This run uses the ASAP7 PDK with modified .lib files. The gates' delay, capacitance and power values were changed, so the results differ from those of the original ASAP7. The other PDK files (.lef, .gds, wire RC) are unchanged.

$ cat src/rtl/hazard_ctrl.sv
// hazard_ctrl: pipeline hazard unit for the RISC-V datapath.
// Drives the stall, bubble and flush controls of the pipeline registers.
//
// Ports
//   clk, rst_n                      clock (rising edge), async active-low reset
//   rs1_if_id, rs2_if_id            sources of the instruction in ID
//   rs1_id_ex, rs2_id_ex, rd_id_ex  sources/dest of the instruction in EX
//   mem_read_id_ex                  EX instruction is a load
//   rd_ex_mem, rd_mem_wb            dest regs in MEM / WB
//   reg_write_ex_mem/_mem_wb        write enables in MEM / WB
//   mc_start                        multi-cycle op enters EX this cycle
//   branch_taken                    taken branch/jump resolved in EX
//   forward_rs1/2                   00 none, 01 from EX/MEM, 10 from MEM/WB
//   stall_pc, stall_if_id, stall_id_ex, bubble_id_ex, flush_if_id
//   mc_busy                         multi-cycle unit occupied
//   stall_cycles                    saturating count of stall_pc cycles
//
// state   | meaning
// RUN     | normal flow; branch, multi-cycle start and load-use handled here
// MC_WAIT | multi-cycle op holds EX; front end stalled
// FLUSH   | squashing wrong-path instructions after a taken branch
module hazard_ctrl #(
  parameter int REG_ADDR_W = 5,
  parameter int MC_LAT     = 4,
  parameter int FLUSH_CYC  = 2,
  parameter int CNT_W      = 16
) (
  input  logic                  clk,
  input  logic                  rst_n,
  input  logic [REG_ADDR_W-1:0] rs1_if_id,
  input  logic [REG_ADDR_W-1:0] rs2_if_id,
  input  logic [REG_ADDR_W-1:0] rs1_id_ex,
  input  logic [REG_ADDR_W-1:0] rs2_id_ex,
  input  logic [REG_ADDR_W-1:0] rd_id_ex,
  input  logic                  mem_read_id_ex,
  input  logic [REG_ADDR_W-1:0] rd_ex_mem,
  input  logic [REG_ADDR_W-1:0] rd_mem_wb,
  input  logic                  reg_write_ex_mem,
  input  logic                  reg_write_mem_wb,
  input  logic                  mc_start,
  input  logic                  branch_taken,
  output logic [1:0]            forward_rs1,
  output logic [1:0]            forward_rs2,
  output logic                  stall_pc,
  output logic                  stall_if_id,
  output logic                  stall_id_ex,
  output logic                  bubble_id_ex,
  output logic                  flush_if_id,
  output logic                  mc_busy,
  output logic [CNT_W-1:0]      stall_cycles
);

  localparam int MAX_CYC = (MC_LAT > FLUSH_CYC) ? MC_LAT : FLUSH_CYC;
  localparam int CW      = $clog2(MAX_CYC + 1);
  localparam logic [CW-1:0]    MC_LOAD = CW'(MC_LAT - 1);
  localparam logic [CW-1:0]    FL_LOAD = CW'(FLUSH_CYC - 1);
  localparam logic [CW-1:0]    CNT_ONE = CW'(1);
  localparam logic [CNT_W-1:0] SC_MAX  = '1;

  typedef enum logic [1:0] {RUN, MC_WAIT, FLUSH} state_t;

  state_t        state, state_nxt;
  logic [CW-1:0] cnt, cnt_nxt;
  logic          load_use;

  // EX/MEM is checked first so the youngest producer wins.
  function automatic logic [1:0] fwd_sel(
    input logic [REG_ADDR_W-1:0] rs,
    input logic [REG_ADDR_W-1:0] rd_mem,
    input logic                  we_mem,
    input logic [REG_ADDR_W-1:0] rd_wb,
    input logic                  we_wb
  );
    if (we_mem && rs == rd_mem && rs != '0)
      return 2'b01;
    else if (we_wb && rs == rd_wb && rs != '0)
      return 2'b10;
    return 2'b00;
  endfunction

  assign forward_rs1 = fwd_sel(rs1_id_ex, rd_ex_mem, reg_write_ex_mem, rd_mem_wb, reg_write_mem_wb);
  assign forward_rs2 = fwd_sel(rs2_id_ex, rd_ex_mem, reg_write_ex_mem, rd_mem_wb, reg_write_mem_wb);

  assign load_use = mem_read_id_ex && rd_id_ex != '0 &&
                    (rd_id_ex == rs1_if_id || rd_id_ex == rs2_if_id);

  always_ff @(posedge clk or negedge rst_n) begin
    if (!rst_n) begin
      state <= RUN;
      cnt   <= '0;
    end else begin
      state <= state_nxt;
      cnt   <= cnt_nxt;
    end
  end

  always_comb begin
    state_nxt    = state;
    cnt_nxt      = cnt;
    stall_pc     = 1'b0;
    stall_if_id  = 1'b0;
    stall_id_ex  = 1'b0;
    bubble_id_ex = 1'b0;
    flush_if_id  = 1'b0;
    mc_busy      = 1'b0;
    case (state)
      RUN: begin
        // A taken branch squashes the instructions behind it, so any
        // mc_start or load-use seen in the same cycle is wrong-path.
        if (branch_taken) begin
          flush_if_id  = 1'b1;
          bubble_id_ex = 1'b1;
          if (FLUSH_CYC > 1) begin
            state_nxt = FLUSH;
            cnt_nxt   = FL_LOAD;
          end
        end else if (mc_start) begin
          stall_pc    = 1'b1;
          stall_if_id = 1'b1;
          stall_id_ex = 1'b1;
          mc_busy     = 1'b1;
          if (MC_LAT > 1) begin
            state_nxt = MC_WAIT;
            cnt_nxt   = MC_LOAD;
          end
        end else if (load_use) begin
          stall_pc     = 1'b1;
          stall_if_id  = 1'b1;
          bubble_id_ex = 1'b1;
        end
      end
      MC_WAIT: begin
        stall_pc    = 1'b1;
        stall_if_id = 1'b1;
        stall_id_ex = 1'b1;
        mc_busy     = 1'b1;
        cnt_nxt     = cnt - CNT_ONE;
        if (cnt == CNT_ONE)
          state_nxt = RUN;
      end
      FLUSH: begin
        flush_if_id  = 1'b1;
        bubble_id_ex = 1'b1;
        cnt_nxt      = cnt - CNT_ONE;
        if (cnt == CNT_ONE)
          state_nxt = RUN;
      end
      default: begin
        state_nxt = RUN;
        cnt_nxt   = '0;
      end
    endcase
  end

  always_ff @(posedge clk or negedge rst_n) begin
    if (!rst_n)
      stall_cycles <= '0;
    else if (stall_pc && stall_cycles != SC_MAX)
      stall_cycles <= stall_cycles + CNT_W'(1);
  end

endmodule

$ cat config.mk
export PLATFORM = asap7
export DESIGN_NAME = hazard_ctrl
export DESIGN_NICKNAME = d
export VERILOG_FILES = /design/src/rtl/hazard_ctrl.sv
export SDC_FILE = /design/constraint.sdc
export NUM_CORES = 1
export LEC_CHECK = 0
export ABC_AREA = 0
export BUFFER_PORTS_ARGS = -buffer_cell BUFx2_ASAP7_75t_R
export CORE_ASPECT_RATIO = 0.75
export CORE_MARGIN = 1.5
export CORE_UTILIZATION = 50
export CORNER = TC
export DETAILED_ROUTE_END_ITERATION = 12
export GPL_ROUTABILITY_DRIVEN = 0
export PLACE_DENSITY = 0.8
export SYNTH_ARGS = -nofsm -noshare
export SYNTH_HDL_FRONTEND = slang
export SYNTH_SLANG_ARGS = --single-unit
export TC_NLDM_LIB_FILES = /design/modified/asap7sc7p5t_AO_RVT_TT_nldm_211120.lib /design/modified/asap7sc7p5t_INVBUF_RVT_TT_nldm_220122.lib /design/modified/asap7sc7p5t_OA_RVT_TT_nldm_211120.lib /design/modified/asap7sc7p5t_SIMPLE_RVT_TT_nldm_211120.lib /design/modified/asap7sc7p5t_SEQ_RVT_TT_nldm_220123.lib
$ cat constraint.sdc
# times in ps, capacitances in fF
create_clock -name clk -period 660 [get_ports clk]
set_input_delay 99 -clock clk [delete_from_list [all_inputs] [get_ports clk]]
set_output_delay 99 -clock clk [all_outputs]
set_load 2 [all_outputs]
$ cat asap7_excerpts/config.mk
# Some lines of asap7/config.mk
# A value set with ?= is a default, which the design's own settings replace.
export DONT_USE_CELLS          = *x1p*_ASAP7* *xp*_ASAP7*
export DONT_USE_CELLS          += SDF* ICG*
export PLACE_DENSITY ?= 0.60
export MIN_ROUTING_LAYER       ?= M2
export MIN_CLK_ROUTING_LAYER   ?= M4
export MAX_ROUTING_LAYER       ?= M7
$ cat asap7_excerpts/tech.lef
# Some lines of asap7/lef/asap7_tech_1x_201209.lef
LAYER M2
  TYPE ROUTING ;
  DIRECTION HORIZONTAL ;
  WIDTH 0.018 ;
  PITCH 0.045 0.036 ;
END M2
LAYER M3
  TYPE ROUTING ;
  DIRECTION VERTICAL ;
  PITCH 0.036 ;
  WIDTH 0.018 ;
END M3
LAYER M4
  TYPE ROUTING ;
  DIRECTION HORIZONTAL ;
  PITCH 0.048 ;
  WIDTH 0.024 ;
END M4
LAYER M5
  TYPE ROUTING ;
  DIRECTION VERTICAL ;
  PITCH 0.048 ;
  WIDTH 0.024 ;
END M5
LAYER M6
  TYPE ROUTING ;
  DIRECTION HORIZONTAL ;
  PITCH 0.064 ;
  WIDTH 0.032 ;
END M6
LAYER M7
  TYPE ROUTING ;
  DIRECTION VERTICAL ;
  PITCH 0.064 ;
  WIDTH 0.032 ;
  TYPE ROUTING ;
  DIRECTION VERTICAL ;
END M7
# Some lines of asap7/lef/asap7sc7p5t_28_R_1x_220121a.lef
SITE asap7sc7p5t
  CLASS CORE ;
  SIZE 0.054 BY 0.270 ;
END asap7sc7p5t
$ cat asap7_excerpts/setRC.tcl
# Some lines of asap7/setRC.tcl
# kohm/um and fF/um, for estimates until the routed wires are extracted.
set_layer_rc -layer M2 -resistance 4.62311E-02 -capacitance 1.84542E-01
set_layer_rc -layer M3 -resistance 3.63251E-02 -capacitance 1.53955E-01
set_layer_rc -layer M4 -resistance 2.03083E-02 -capacitance 1.89434E-01
set_layer_rc -layer M5 -resistance 1.93005E-02 -capacitance 1.71593E-01
set_layer_rc -layer M6 -resistance 1.18619E-02 -capacitance 1.76146E-01
set_layer_rc -layer M7 -resistance 1.25311E-02 -capacitance 1.47030E-01
set_wire_rc -signal -resistance 3.23151E-02 -capacitance 1.73323E-01
set_wire_rc -clock -resistance 5.13971E-02 -capacitance 1.44549E-01
$ cat asap7_excerpts/modified/cells.lib
/* modified .lib: these are not the original PDK's values */
/* An excerpt, not the whole library; the values are the modified ones that the flow read. It holds,
   for a selection of cell families, the type with the most total area after synthesis of the first
   run. It also covers part of the worst setup path after synthesis of the first run. Some of that
   path's arcs have their delay table, with only the index points near the path's slews and loads.
   Where several tables fit an arc's edges, the slowest sets its delay; tables that set no delay on
   this path are left out. The other tables are samples, cut to their first index points. All files
   have the units and conditions of the first. Other cells, attributes and tables are omitted. */
/* /design/modified/asap7sc7p5t_AO_RVT_TT_nldm_211120.lib (modified) */
library (asap7sc7p5t_AO_RVT_TT_nldm_211120) {
  delay_model : table_lookup;
  capacitive_load_unit (1,ff);
  leakage_power_unit : "1pW";
  time_unit : "1ps";
  voltage_unit : "1V";
  input_threshold_pct_fall : 50;
  input_threshold_pct_rise : 50;
  nom_voltage : 0.7;
  output_threshold_pct_fall : 50;
  output_threshold_pct_rise : 50;
  slew_lower_threshold_pct_fall : 10;
  slew_lower_threshold_pct_rise : 10;
  slew_upper_threshold_pct_fall : 90;
  slew_upper_threshold_pct_rise : 90;
  lu_table_template (delay_template_7x7_x1) {
    variable_1 : input_net_transition;
    variable_2 : total_output_net_capacitance;
  }
  cell (AO21x1_ASAP7_75t_R) {
    area : 0.08748;
    leakage_power () {
      value : 90.9998;
    }
    pin (Y) {
      direction : output;
      function : "(A1 * A2) + (B)";
      timing () {
        related_pin : "A1";
        timing_sense : positive_unate;
        timing_type : combinational;
        cell_rise (delay_template_7x7_x1) {
          index_1 ("5, 10");
          index_2 ("0.72, 1.44, 2.88");
          values ( \
            "16.8285, 20.1315, 26.1334", \
            "17.9467, 21.2481, 27.2445" \
          );
        }
      }
    }
    pin (A1) {
      direction : input;
      capacitance : 0.378097;
    }
    pin (A2) {
      direction : input;
      capacitance : 0.387614;
    }
    pin (B) {
      direction : input;
      capacitance : 0.388101;
    }
  }
}
/* /design/modified/asap7sc7p5t_INVBUF_RVT_TT_nldm_220122.lib (modified) */
library (asap7sc7p5t_INVBUF_RVT_TT_nldm_211120) {
  lu_table_template (delay_template_7x7_x1) {
    variable_1 : input_net_transition;
    variable_2 : total_output_net_capacitance;
  }
  power_lut_template (power_template_7x7_x1) {
    variable_1 : input_transition_time;
    variable_2 : total_output_net_capacitance;
  }
  cell (BUFx12f_ASAP7_75t_R) {
    area : 0.26244;
    pin (Y) {
      direction : output;
      function : "A";
      timing () {
        related_pin : "A";
        timing_sense : positive_unate;
        timing_type : combinational;
        cell_rise (delay_template_7x7_x1) {
          index_1 ("20, 40, 80");
          index_2 ("5.76, 11.52");
          values ( \
            "32.3104, 36.4282", \
            "40.0992, 44.3238", \
            "50.8046, 55.2054" \
          );
        }
      }
    }
    pin (A) {
      direction : input;
      capacitance : 1.68687;
    }
  }
  cell (BUFx2_ASAP7_75t_R) {
    area : 0.0729;
    leakage_power () {
      value : 115.962;
    }
    pin (Y) {
      direction : output;
      function : "A";
    }
    pin (A) {
      direction : input;
      capacitance : 0.384681;
    }
  }
  cell (INVx1_ASAP7_75t_R) {
    area : 0.04374;
    leakage_power () {
      value : 45.5313;
    }
    pin (Y) {
      direction : output;
      function : "!A";
      timing () {
        related_pin : "A";
        timing_sense : negative_unate;
        timing_type : combinational;
        cell_rise (delay_template_7x7_x1) {
          index_1 ("5, 10, 20");
          index_2 ("0.72, 1.44");
          values ( \
            "7.59787, 10.8254", \
            "9.5693, 12.7775", \
            "12.7525, 16.7955" \
          );
        }
      }
      internal_power () {
        related_pin : "A";
        rise_power (power_template_7x7_x1) {
          index_1 ("5, 10");
          index_2 ("0.72, 1.44");
          values ( \
            "0.113066, 0.116024", \
            "0.1081, 0.110891" \
          );
        }
      }
    }
    pin (A) {
      direction : input;
      capacitance : 0.545537;
    }
  }
}
/* /design/modified/asap7sc7p5t_OA_RVT_TT_nldm_211120.lib (modified) */
library (asap7sc7p5t_OA_RVT_TT_nldm_211120) {
  lu_table_template (delay_template_7x7_x1) {
    variable_1 : input_net_transition;
    variable_2 : total_output_net_capacitance;
  }
  cell (OA21x2_ASAP7_75t_R) {
    area : 0.10206;
    leakage_power () {
      value : 165.374;
    }
    pin (Y) {
      direction : output;
      function : "(A1 * B) + (A2 * B)";
      timing () {
        related_pin : "A2";
        timing_sense : positive_unate;
        timing_type : combinational;
        cell_rise (delay_template_7x7_x1) {
          index_1 ("10, 20");
          index_2 ("1.44, 2.88, 5.76");
          values ( \
            "33.5971, 39.218, 48.9488", \
            "38.3747, 44.047, 53.7683" \
          );
        }
      }
    }
    pin (A1) {
      direction : input;
      capacitance : 0.382732;
    }
    pin (A2) {
      direction : input;
      capacitance : 0.403575;
    }
    pin (B) {
      direction : input;
      capacitance : 0.395131;
    }
  }
}
/* /design/modified/asap7sc7p5t_SIMPLE_RVT_TT_nldm_211120.lib (modified) */
library (asap7sc7p5t_SIMPLE_RVT_TT_nldm_211120) {
  lu_table_template (delay_template_7x7_x1) {
    variable_1 : input_net_transition;
    variable_2 : total_output_net_capacitance;
  }
  power_lut_template (power_template_7x7_x1) {
    variable_1 : input_transition_time;
    variable_2 : total_output_net_capacitance;
  }
  cell (AND4x1_ASAP7_75t_R) {
    area : 0.10206;
    leakage_power () {
      value : 84.7576;
    }
    pin (Y) {
      direction : output;
      function : "(A * B * C * D)";
    }
    pin (A) {
      direction : input;
      capacitance : 0.541104;
    }
    pin (B) {
      direction : input;
      capacitance : 0.502794;
    }
    pin (C) {
      direction : input;
      capacitance : 0.499867;
    }
    pin (D) {
      direction : input;
      capacitance : 0.516679;
    }
  }
  cell (AND5x1_ASAP7_75t_R) {
    area : 0.11664;
    pin (Y) {
      direction : output;
      function : "(A * B * C * D * E)";
      timing () {
        related_pin : "E";
        timing_sense : positive_unate;
        timing_type : combinational;
        cell_rise (delay_template_7x7_x1) {
          index_1 ("5, 10, 20, 40");
          index_2 ("5.76, 11.52");
          values ( \
            "81.2556, 112.813", \
            "82.5666, 114.114", \
            "84.6993, 116.236", \
            "88.1199, 119.681" \
          );
        }
      }
    }
    pin (A) {
      direction : input;
      capacitance : 0.469063;
    }
    pin (B) {
      direction : input;
      capacitance : 0.425572;
    }
    pin (C) {
      direction : input;
      capacitance : 0.424728;
    }
    pin (D) {
      direction : input;
      capacitance : 0.426037;
    }
    pin (E) {
      direction : input;
      capacitance : 0.459572;
    }
  }
  cell (NAND2x1_ASAP7_75t_R) {
    area : 0.08748;
    leakage_power () {
      value : 59.3031;
    }
    pin (Y) {
      direction : output;
      function : "(!A) + (!B)";
      timing () {
        related_pin : "A";
        timing_sense : negative_unate;
        timing_type : combinational;
        cell_rise (delay_template_7x7_x1) {
          index_1 ("5, 10, 20");
          index_2 ("0.72, 1.44, 2.88");
          values ( \
            "11.7261, 15.0757, 21.6088", \
            "13.6645, 17.124, 23.6353", \
            "17.7983, 21.1926, 27.7846" \
          );
        }
      }
    }
    pin (A) {
      direction : input;
      capacitance : 0.802048;
    }
    pin (B) {
      direction : input;
      capacitance : 0.802168;
    }
  }
  cell (NOR2x1_ASAP7_75t_R) {
    area : 0.08748;
    leakage_power () {
      value : 76.3184;
    }
    pin (Y) {
      direction : output;
      function : "(!A * !B)";
      timing () {
        related_pin : "A";
        timing_sense : negative_unate;
        timing_type : combinational;
        cell_rise (delay_template_7x7_x1) {
          index_1 ("5, 10, 20");
          index_2 ("0.72, 1.44, 2.88");
          values ( \
            "9.30614, 12.1194, 17.6615", \
            "10.8138, 13.6492, 19.2202", \
            "13.2076, 16.3627, 21.9635" \
          );
        }
      }
    }
    pin (A) {
      direction : input;
      capacitance : 0.761034;
    }
    pin (B) {
      direction : input;
      capacitance : 0.773057;
    }
  }
  cell (OR5x1_ASAP7_75t_R) {
    area : 0.11664;
    leakage_power () {
      value : 51.4708;
    }
    pin (Y) {
      direction : output;
      function : "(A) + (B) + (C) + (D) + (E)";
      timing () {
        related_pin : "A";
        timing_sense : positive_unate;
        timing_type : combinational;
        cell_rise (delay_template_7x7_x1) {
          index_1 ("5, 10, 20");
          index_2 ("0.72, 1.44");
          values ( \
            "19.6841, 23.5358", \
            "21.7448, 25.566", \
            "25.6832, 29.4758" \
          );
        }
      }
    }
    pin (A) {
      direction : input;
      capacitance : 0.392662;
    }
    pin (B) {
      direction : input;
      capacitance : 0.356947;
    }
    pin (C) {
      direction : input;
      capacitance : 0.355685;
    }
    pin (D) {
      direction : input;
      capacitance : 0.356163;
    }
    pin (E) {
      direction : input;
      capacitance : 0.384517;
    }
  }
  cell (TIEHIx1_ASAP7_75t_R) {
    area : 0.04374;
    leakage_power () {
      value : 0.648856;
    }
    pin (H) {
      direction : output;
      function : "1";
    }
  }
  cell (XNOR2x1_ASAP7_75t_R) {
    area : 0.17496;
    pin (Y) {
      direction : output;
      function : "(A * B) + (!A * !B)";
      timing () {
        related_pin : "B";
        timing_sense : positive_unate;
        timing_type : combinational;
        when : "A";
        cell_rise (delay_template_7x7_x1) {
          index_1 ("20, 40");
          index_2 ("0.72, 1.44");
          values ( \
            "34.4715, 37.5348", \
            "40.108, 43.3057" \
          );
        }
      }
    }
    pin (A) {
      direction : input;
      capacitance : 1.17006;
    }
    pin (B) {
      direction : input;
      capacitance : 1.16759;
    }
  }
  cell (XNOR2x2_ASAP7_75t_R) {
    area : 0.16038;
    leakage_power () {
      value : 122.999;
    }
    pin (Y) {
      direction : output;
      function : "(A * B) + (!A * !B)";
      internal_power () {
        related_pin : "B";
        when : "!A";
        rise_power (power_template_7x7_x1) {
          index_1 ("5, 10");
          index_2 ("1.44, 2.88, 5.76");
          values ( \
            "0.724743, 0.736343, 0.747742", \
            "0.718883, 0.730003, 0.740984" \
          );
        }
      }
    }
    pin (A) {
      direction : input;
      capacitance : 0.748944;
    }
    pin (B) {
      direction : input;
      capacitance : 0.724068;
    }
  }
}
/* /design/modified/asap7sc7p5t_SEQ_RVT_TT_nldm_220123.lib (modified) */
library (asap7sc7p5t_SEQ_RVT_TT_nldm_220123) {
  lu_table_template (delay_template_7x7) {
    variable_1 : input_net_transition;
    variable_2 : total_output_net_capacitance;
  }
  power_lut_template (passive_power_template_7x1) {
    variable_1 : input_transition_time;
  }
  cell (DFFASRHQNx1_ASAP7_75t_R) {
    area : 0.37908;
    leakage_power () {
      value : 207.76;
    }
    pin (QN) {
      direction : output;
      function : "IQN";
      timing () {
        related_pin : "CLK";
        timing_sense : non_unate;
        timing_type : rising_edge;
        cell_rise (delay_template_7x7) {
          index_1 ("5, 10");
          index_2 ("0.72, 1.44, 2.88");
          values ( \
            "64.6204, 71.1555, 81.902", \
            "66.7935, 73.3265, 84.0803" \
          );
        }
      }
    }
    pin (CLK) {
      direction : input;
      capacitance : 0.407351;
      internal_power () {
        when : "(!D * !RESETN * !SETN * !QN)";
        rise_power (passive_power_template_7x1) {
          index_1 ("5, 10, 20");
          values ( \
            "0.264344, 0.261467, 0.256636" \
          );
        }
      }
    }
    pin (D) {
      direction : input;
      capacitance : 0.494278;
    }
    pin (RESETN) {
      direction : input;
      capacitance : 0.651015;
    }
    pin (SETN) {
      direction : input;
      capacitance : 0.949916;
    }
    ff (IQN,IQNN) {
      clear : "!SETN";
      clocked_on : "CLK";
      next_state : "!D";
      preset : "!RESETN";
    }
  }
}
The following results are with the modified .lib, not the original.
# Word-level counts from Yosys, hierarchy flattened
# Cells that the tools add are included.
totals:
  wordCells: 64
  ff_bits: 21
  inputBits: 42
  output_inout_bits: 26
op_classes:
  add_sub_neg: 2
  n_reduce_logical: 18
  mux: 29
  n_eq_ne: 12
ops:
  columns: ["cell", "n"]
  rows:
  - ["$eq 5x5->1", 6]
  - ["$mux 2", 9]
  - ["$add 16x1->16 const B", 1]
  - ["$ne 16x16->1 const B", 1]
  - ["$reduce_bool 5->1", 3]
  - ["$mux 1", 12]
  - ["$logic_and 1x1->1", 11]
  - ["$pmux 1 s2", 4]
  - ["$mux 3", 2]
  - ["$pmux 3 s2", 1]
  - ["$pmux 2 s2", 1]
  - ["$eq 3x1->1 const B", 1]
  - ["$ne 3x3->1 const B", 1]
  - ["$sub 3x1->3 const B", 1]
  - ["$eq 2x1->1 const B", 1]
  - ["$eq 2x2->1 const B", 1]
  - ["$logic_not 2->1", 1]
  - ["$ne 2x1->1 const B", 1]
  - ["$reduce_and 2->1", 1]
  - ["$reduce_or 2->1", 1]
  - ["$logic_or 1x1->1", 1]

# Longest topological paths before layout
# Gate-level depths: netlist of the first run.
depth:
  ltp_word: 8
  mapped_depth: 7
  ltp_nobuf: 6

# Worst setup path before layout of the first run
# OpenSTA, ideal clock, no wires.
synth_timing:
  path_type: "input-to-reg"
  startpoint: "input port rd_id_ex[1]"
  endpoint: "register stall_cycles[3]"
  setup_ps: 31.4
  t_required_ps: 628.6
  t_arrival_ps: 392.5
  cell_stages: 7
  slack_ps: 236.1
  path_buffers: 1
  path_cell_list: "XNOR2x2 > AND5x1 > OA21x2 > OA21x2 > BUFx12f > AND3x2 > XNOR2x1"
synth_between:
  elab_chain_len: 8
  elab_cells_between_ends: 11
  classes_between: "2 x eq/ne; 4 x mux; 5 x reduce/logical"
synth_rtl:
  columns: ["item", "line", "rtl"]
  rows:
  - ["start, declared", "34", "input logic [REG_ADDR_W-1:0] rd_id_ex,"]
  - ["$eq 5x5->1 / $reduce_bool 5->1 (equally long branches)", "85, 84", null]
  - ["$logic_or 1x1->1 / $logic_and 1x1->1 (equally long branches)", "85, 84", null]
  - ["$logic_and 1x1->1 (*)", "84", "assign load_use = mem_read_id_ex && rd_id_ex != '0 &&"]
  - ["$mux 1 (*)", "126", "end else if (load_use) begin"]
  - ["$mux 1 (*)", "117", "end else if (mc_start) begin"]
  - ["$mux 1 (*)", "110", "if (branch_taken) begin"]
  - ["$pmux 1 s2 (*)", "106", "case (state)"]
  - ["$logic_and 1x1->1 (*)", "158", "else if (stall_pc && stall_cycles != SC_MAX)"]
  - ["end signal, assigned", "159", "stall_cycles <= stall_cycles + CNT_W'(1);"]
  - ["end, declared", "50", "output logic [CNT_W-1:0] stall_cycles"]
# Mark *: on every way between the ends. The rest lies on a longest branch, timed or not.
# A chain may end at the register's enable or synchronous reset.

# Worst setup path after layout of the first run
layout_timing:
  startpoint: "register stall_cycles[1]"
  endpoint: "register stall_cycles[11]"
layout_between:
  elab_chain_len: 2
  elab_cells_between_ends: 3
  classes_between: "1 x add/sub; 1 x eq/ne; 1 x reduce/logical"
layout_rtl:
  columns: ["item"]
  rows:
  - ["parallel branches: the longest is 2 deep, another holds $add 16x1->16"]
# Several ways; the timed one is not identified.

# The excerpt's cells in the synthesized netlist of the first run
synth_cell_usage:
  columns: ["lib_cell", "n", "total_area_um2"]
  rows:
  - ["DFFASRHQNx1", 21, 7.961]
  - ["XNOR2x2", 35, 5.613]
  - ["XNOR2x1", 7, 1.225]
  - ["INVx1", 26, 1.137]
  - ["AND4x1", 8, 0.816]
  - ["OR5x1", 7, 0.816]
  - ["BUFx2", 10, 0.729]
  - ["OA21x2", 7, 0.714]
  - ["NOR2x1", 8, 0.700]
  - ["AND5x1", 4, 0.467]
  - ["AO21x1", 5, 0.437]
  - ["BUFx12f", 1, 0.262]
  - ["NAND2x1", 2, 0.175]
  - ["TIEHIx1", 1, 0.044]
  - ["other types (12)", 28, 2.945]
  - ["all cells", 170, 24.042]

# Slew, load and delay along the worst setup path after synthesis of the first run
# OpenSTA, ideal clock, no wires.
synth_launch:
  path_type: "input-to-reg"
  input_arrival_ps: 99.0
synth_arcs:
  columns: ["lib_cell", "pins", "edge_in_out", "in_slew_ps", "fanout", "load_fF", "arc_delay_ps"]
  rows:
  - ["XNOR2x2", "A -> Y", "fall -> rise", 0.0, 1, 0.46, 38.2]
  - ["AND5x1", "E -> Y", "rise -> rise", 12.8, 2, 0.71, 55.5]
  - ["OA21x2", "A1 -> Y", "rise -> rise", 22.3, 2, 1.18, 39.5]
  - ["OA21x2", "A2 -> Y", "rise -> rise", 17.2, 5, 3.73, 45.6]
  - ["BUFx12f", "A -> Y", "rise -> rise", 33.6, 10, 5.89, 37.7]
  - ["AND3x2", "C -> Y", "rise -> rise", 16.4, 2, 1.89, 42.8]
  - ["XNOR2x1", "B -> Y", "rise -> rise", 22.4, 1, 0.49, 34.2]
synth_capture:
  t_arrival_ps: 392.5
  t_required_ps: 628.6
  slack_ps: 236.1

The following results are with the modified .lib, not the original.
==> results of run 1 <==
## path summary, 6_finish.rpt
check	to	slack, ps	cells past startpoint
hold reg to reg	cnt[2]	77	1
hold / removal	stall_cycles[9]	33	1
setup reg to reg	stall_cycles[11]	201	6
min in group clk	cnt[2]	62	3
max in group asynchronous	stall_cycles[1]	594	1
setup / recovery	stall_cycles[11]	201	6
## layout make-up
type                       count  area (µm²)
fill                         261        15.0
multi-input combinational    110        13.9
sequential                    21        7.96
timing repair buffer          67        4.88
tap                           42        1.22
inverter                      27        1.20
tie                           21       0.919
clock buffer                   3       0.219
clock inverter                 1      0.0875
## metal layers
| metal | part of all wire | track usage |
|---|---|---|
| M7 | 0 | 0 |
| M5 | 0.084 | 0.0326 |
| M2 | 0.37 | 0.126 |
| M4 | 0.084 | 0.0285 |
| M6 | 0 | 0 |
| M3 | 0.46 | 0.118 |
## synth_stat cells
library cell / n
AND4x1: 8
OA211x2: 3
INVx2: 1
TIEHIx1: 1
XOR2x2: 1
NOR2x1: 8
AND5x1: 4
AND2x2: 4
INVx1: 26
OR4x1: 2
AND2x4: 2
AND3x2: 1
AND4x2: 3
NAND2x1: 2
XNOR2x1: 7
OAI21x1: 2
AND3x1: 4
BUFx2: 10
AO21x1: 5
BUFx12f: 1
OR5x1: 7
AOI21x1: 2
XNOR2x2: 35
DFFASRHQNx1: 21
OR3x1: 3
OA21x2: 7
## worst register-to-register path, delay by kind of cell (launching register included)
kind                      cells  stage delay, ps
and+or+nand+nor               4             238
xor gates and xnor gates      1              43
AOI/OAI and AO/OA             1              54
DFF                           1             106
## logic make-up after synthesis
group / Yosys count / synth area share
other cells: 1 / 0.00182
simple gates: 48 / 0.203
flops: 21 / 0.331
buf+inv: 38 / 0.0910
compound gates: 19 / 0.0819
xor+xnor: 43 / 0.291
## stage by stage
| stage | utilization | total power, mW | worst slack [ps] | instances | hold WS, ps |
|---|---|---|---|---|---|
| floorplan | - | 0.175 | 236 | 190 | 72.3 |
| global placement | 0.663 | 0.196 | 198 | 288 | 78.6 |
| detailed placement | 0.663 | 0.197 | 194 | 288 | 78.8 |
| CTS | 0.670 | 0.214 | 200 | 292 | 32.2 |
| global route | 0.670 | 0.221 | 191 | 292 | 30.1 |
| finish | 0.670 | 0.212 | 201 | 292 | 32.6 |
## power breakdown
group | switching [mW] | leakage (nW) | internal [mW]
sequential | 0.0166 | 2.77 | 0.0589
combinational | 0.0451 | 13.5 | 0.0741
clock | 0.0109 | 0.265 | 0.00683
total | 0.0726 | 16.6 | 0.140
## flip-flops by register name (all words and copies together), names as in the netlist
register / count
cnt: 3
stall_cycles: 16
state: 2
==> results.md, run 1 <==
* Status: complete, no violations
* WS Path Type: register to register
* Sequential area share after synthesis at 0.331
* Fin crit period at 459 ps
* Worst clock skew at 6.45 ps
* Ports at 68
* DR WL/cell at 1.71 µm
* Post-synthesis sequential element count at 21
* Buf+Inv Stages, Crit Path at 0
* DRC violations left at 0
* Hpwl dp at 435 µm
* Hold buffer count at cts at 0
* # Post-CTS Setup Buffers at 0
* Grt total ovfl at 0
* Slowest CP cell: DFFASRHQNx1
* Critical-path maximum fanout at 14
* IO Port Bufs at 67
* Most frequent cells in the layout: 70 x BUFx2, 35 x XNOR2x2, 26 x INVx1, 21 x DFFASRHQNx1, 21 x TIEHIx1
* Max VDD drop at about 2400 µV
* RSZ-0062 raised after global routing: false
* Pleak at 16.6 nW
* Yosys warns at 1
* First-pass GRT wire length at ~800 µm
* Top cell by count, worst path: OR5x1
* Layout Area Growth over Synthesis at 26.2%
* Iter 0 DRT Violations at 44
* Post-CTS resize count at 0
* ANT cells at 0
* Fin Setup TNS at 0 ps
* GRT Overall Usage at 0.0618
* H-tree lvl count at 1
* Relative slew slack at 0.582
* Die area at 99.1 µm²
* Mapped Cells at 170
* M2 WL at around 180 µm
* Layout cell share with drive strength beyond 1 at 0.512
* Worst stage delay on the critical path at 106 ps
* Area of the core at 45.3 µm²
* CP startpoint kind: register
* Top-area cell type share of the netlist area at 0.331
* M3 WL post-DR at 231 µm
* Fmax at 2180 MHz
* Post-DRT Antenna Nets at 0
* Worst Hold Class: input port to asynchronous set/reset pin
* Die height at 9.01 µm
* Clock Path Buffers at 2
* CTS tree: done
* Number of global-route vias before repair at about 1,800
* Max cap viols at 0
* Die Wd at 11.0 µm
* Worst-margin pin slew at 134 ps
* Max-slew violation count at 0
* Critical path capture point type: register
* Final Cell Area at around 30 µm²
* Initial Util at 0.531
* CTS Buf Count at 3
* Largest net degree at the start of global routing at 22
* Critical-path cell list: OR4x1, OR5x1, OR5x1, OA21x2, AND4x2, XNOR2x2
* Average via count per standard cell at 6.19
* WL M4 at 42 µm
* Pwr Density at 7000 nW/µm²
* Synth Cell Area at 24.0 µm²
* CP delay by family, top: simple AND/OR/NAND/NOR gates
* Final Hold Fails at 0
* CP startpoint: stall_cycles[1]
* Clock sink total at 21
* WP data arrival at between 500 and 600 ps
* Via count at 1,807
* Worst-path clk slew at about 56 ps
* Yosys top cell by area: DFFASRHQNx1
* Final setup fails at 0
* Cell Rows at 21
* WP data required at roughly 720 ps
* Mean Syn Cell Area at 0.141 µm²
* Reg2reg start: stall_cycles[1]
* Yosys cell types at 26
* Clk root buf: BUFx2
* DRT Wirelength at 498 µm
* DP Area at approximately 30 µm²
* Most common cell after layout, fill and taps aside: BUFx2
* Worst skew pair latency at 76 ps
* Ranking of synthesized cells by area: DFFASRHQNx1 33%, XNOR2x2 23%, XNOR2x1 5.1%
* Drt first pass iters at 2
* Final period util at 0.696
* Nets at 293
Note: power is estimated with default switching activity, not from simulation.
==> run 2, diff against run 1 <==
Clock period 660 ps to 455 ps, I/O delays scaled along.
The following results are with the modified .lib, not the original.
==> run 2 against run 1 <==
- power up 52%
- core utilization rose by 1.0 points
- largest power group unchanged
- wire length grew 0.20%
- flip-flop and latch count did not move
- die area did not move
- sequential share of layout area is 0.39 points lower
- cell area increased by 1.5%
- combinational power up 58%
- non-clock buffer count rose by 3
- first-iteration DRC count shrank 50%
- register-to-register slack got worse by 190 ps
- critical path depth unchanged
==> results.md, run 2 (synthesized netlist as in run 1, its figures left out) <==
* Layout Area Growth over Synthesis at 28.1%
* Net switching power at ~110 µW
* Iter 0 DRT Violations at 22
* GRT Overall Usage at 0.0618
* ANT cells at 0
* Worst-path clk slew at 49 ps
* Worst Hold Class: input port to asynchronous set/reset pin
* Relative slew slack at 0.595
* Max cap viols at 0
* Final period util at 0.973
* Layout cell share with drive strength beyond 1 at 0.518
* Max VDD drop at about 3700 µV
* Cell Rows at 21
* Pwr Density at 10,500 nW/µm²
* Fin Setup TNS at 0 ps
* Critical path capture point type: register
* Worst-margin pin slew at roughly 130 ps
* Worst clock skew at roughly 5.8 ps
* Fmax at about 2300 MHz
* Reg power frac at 0.333
* First-pass GRT wire length at 798 µm
* Pleak at 17.1 nW
* Number of global-route vias before repair at 1,765
* WHS at 5.02 ps
* Max-slew violation count at 0
* WP data required at between 500 and 600 ps
* Register area at 7.96 µm²
* Critical-path maximum fanout at 14
* Largest regs: stall_cycles x16, cnt x3, state x2
* Area of the core at 45.3 µm²
* Hpwl dp at approximately 440 µm
* Nets at 296
* RSZ-0062 raised after global routing: false
* Most frequent cells in the layout: 70 x BUFx2, 35 x XNOR2x2, 26 x INVx1, 21 x DFFASRHQNx1, 21 x TIEHIx1
* Filler cell count at 279
* Clock power share at 0.086
* WP data arrival at 496 ps
* Grt total ovfl at 0
* Clock Path Buffers at 2
* Post-CTS resize count at 0
* Average via count per standard cell at 5.97
* IO Port Bufs at 67
* Max reg flops at 16
* Via count at 1,760
* Die area at roughly 99 µm²
* WS Path Type: register to register
* Clock sink total at 21
* Final setup fails at 0
* Final Hold Fails at 0
* Fin crit period at 443 ps
* Status: complete, no violations
* DR WL/cell at 1.69 µm
* Dpl ws at 15.3 ps
* Initial Util at 0.531
* Post-DRT Antenna Nets at 0
* Switching Share at 0.326
* CTS tree: done
* H-tree lvl count at 1
* DRT Wirelength at 499 µm
* Reg with most FFs: stall_cycles
* Die Wd at between 10 and 15 µm
* CTS Buf Count at 3
* Internal at 218 µW
* Combinational share of power at 0.581
* Worst skew pair latency at 73 ps
* Ports at 68
* Clk root buf: BUFx2
* Largest net degree at the start of global routing at 22
* Drt first pass iters at 3
* CP startpoint kind: register
* Multi-input gate area at 13.9 µm²
* Final WS setup at 12.4 ps
* DRC violations left at 0
* Die height at 9.01 µm
* Most common cell after layout, fill and taps aside: BUFx2
run 2: area by class of cell:
type                       instances  share of cell area
timing repair buffer              70               0.173
sequential                        21               0.259
tie                               21              0.0298
multi-input combinational        110               0.450
clock buffer                       4              0.0104
inverter                          27              0.0388
tap                               42              0.0398
run 2: final timing paths:
| path | endpoint | from | depth (start not counted) | slack (ps) |
|---|---|---|---|---|
| worst max-delay path | stall_cycles[6] | stall_cycles[0] | 6 | 12 |
| worst min register to register | stall_cycles[12] | stall_cycles[12] | 1 | 77 |
| min in group clk | cnt[2] | mc_start | 3 | 37 |
| worst min-delay path | stall_cycles[10] | rst_n | 1 | 5 |
| worst max register to register | stall_cycles[6] | stall_cycles[0] | 6 | 12 |
| max in group asynchronous | stall_cycles[8] | rst_n | 1 | 418 |
run 2: per-layer routing:
metal	routed length (µm)	global-route usage	up-vias
M7	0	0	-
M6	0	0	0
M5	46	0.0339	0
M4	42	0.0269	51
M3	223	0.116	106
M2	187	0.129	911
M1	-	-	692
run 2: stage by stage:
| step | cells | utilization | cell area [µm²] | total power, mW |
|---|---|---|---|---|
| CTS | 294 | 0.676 | 30.6 | 0.321 |
| floorplan | 190 | - | 24.9 | 0.254 |
| detailed placement | 290 | 0.669 | 30.3 | 0.295 |
| global placement | 290 | 0.669 | 30.3 | 0.293 |
| global route | 295 | 0.680 | 30.8 | 0.337 |
| finish | 295 | 0.680 | 30.8 | 0.323 |
run 2: power groups by stage:
stage	logic (mW)	clock network [mW]	registers (mW)
3_3_place_gp	0.183	0	0.110
4_1_cts	0.185	0.0285	0.108
5_1_grt	0.197	0.0301	0.110
3_5_place_dp	0.184	0	0.110
2_1_floorplan	0.149	0	0.106
6_report	0.188	0.0278	0.108
run 2: repair_timing:
| item | in CTS | in global routing |
|---|---|---|
| setup endpoints to repair | 0 | 2 |
| endpoints found under the hold margin | 0 | 0 |
| setup buffers | 0 | 1 |
| hold buffers | 0 | 0 |
run 2: critical path: stages, from the launching register on:
cell	delay, ps
DFFASRHQNx1	93
OR4x1	54
OR5x1	69
OR5x1	59
OA21x2	55
AND3x1	45
XNOR2x2	47
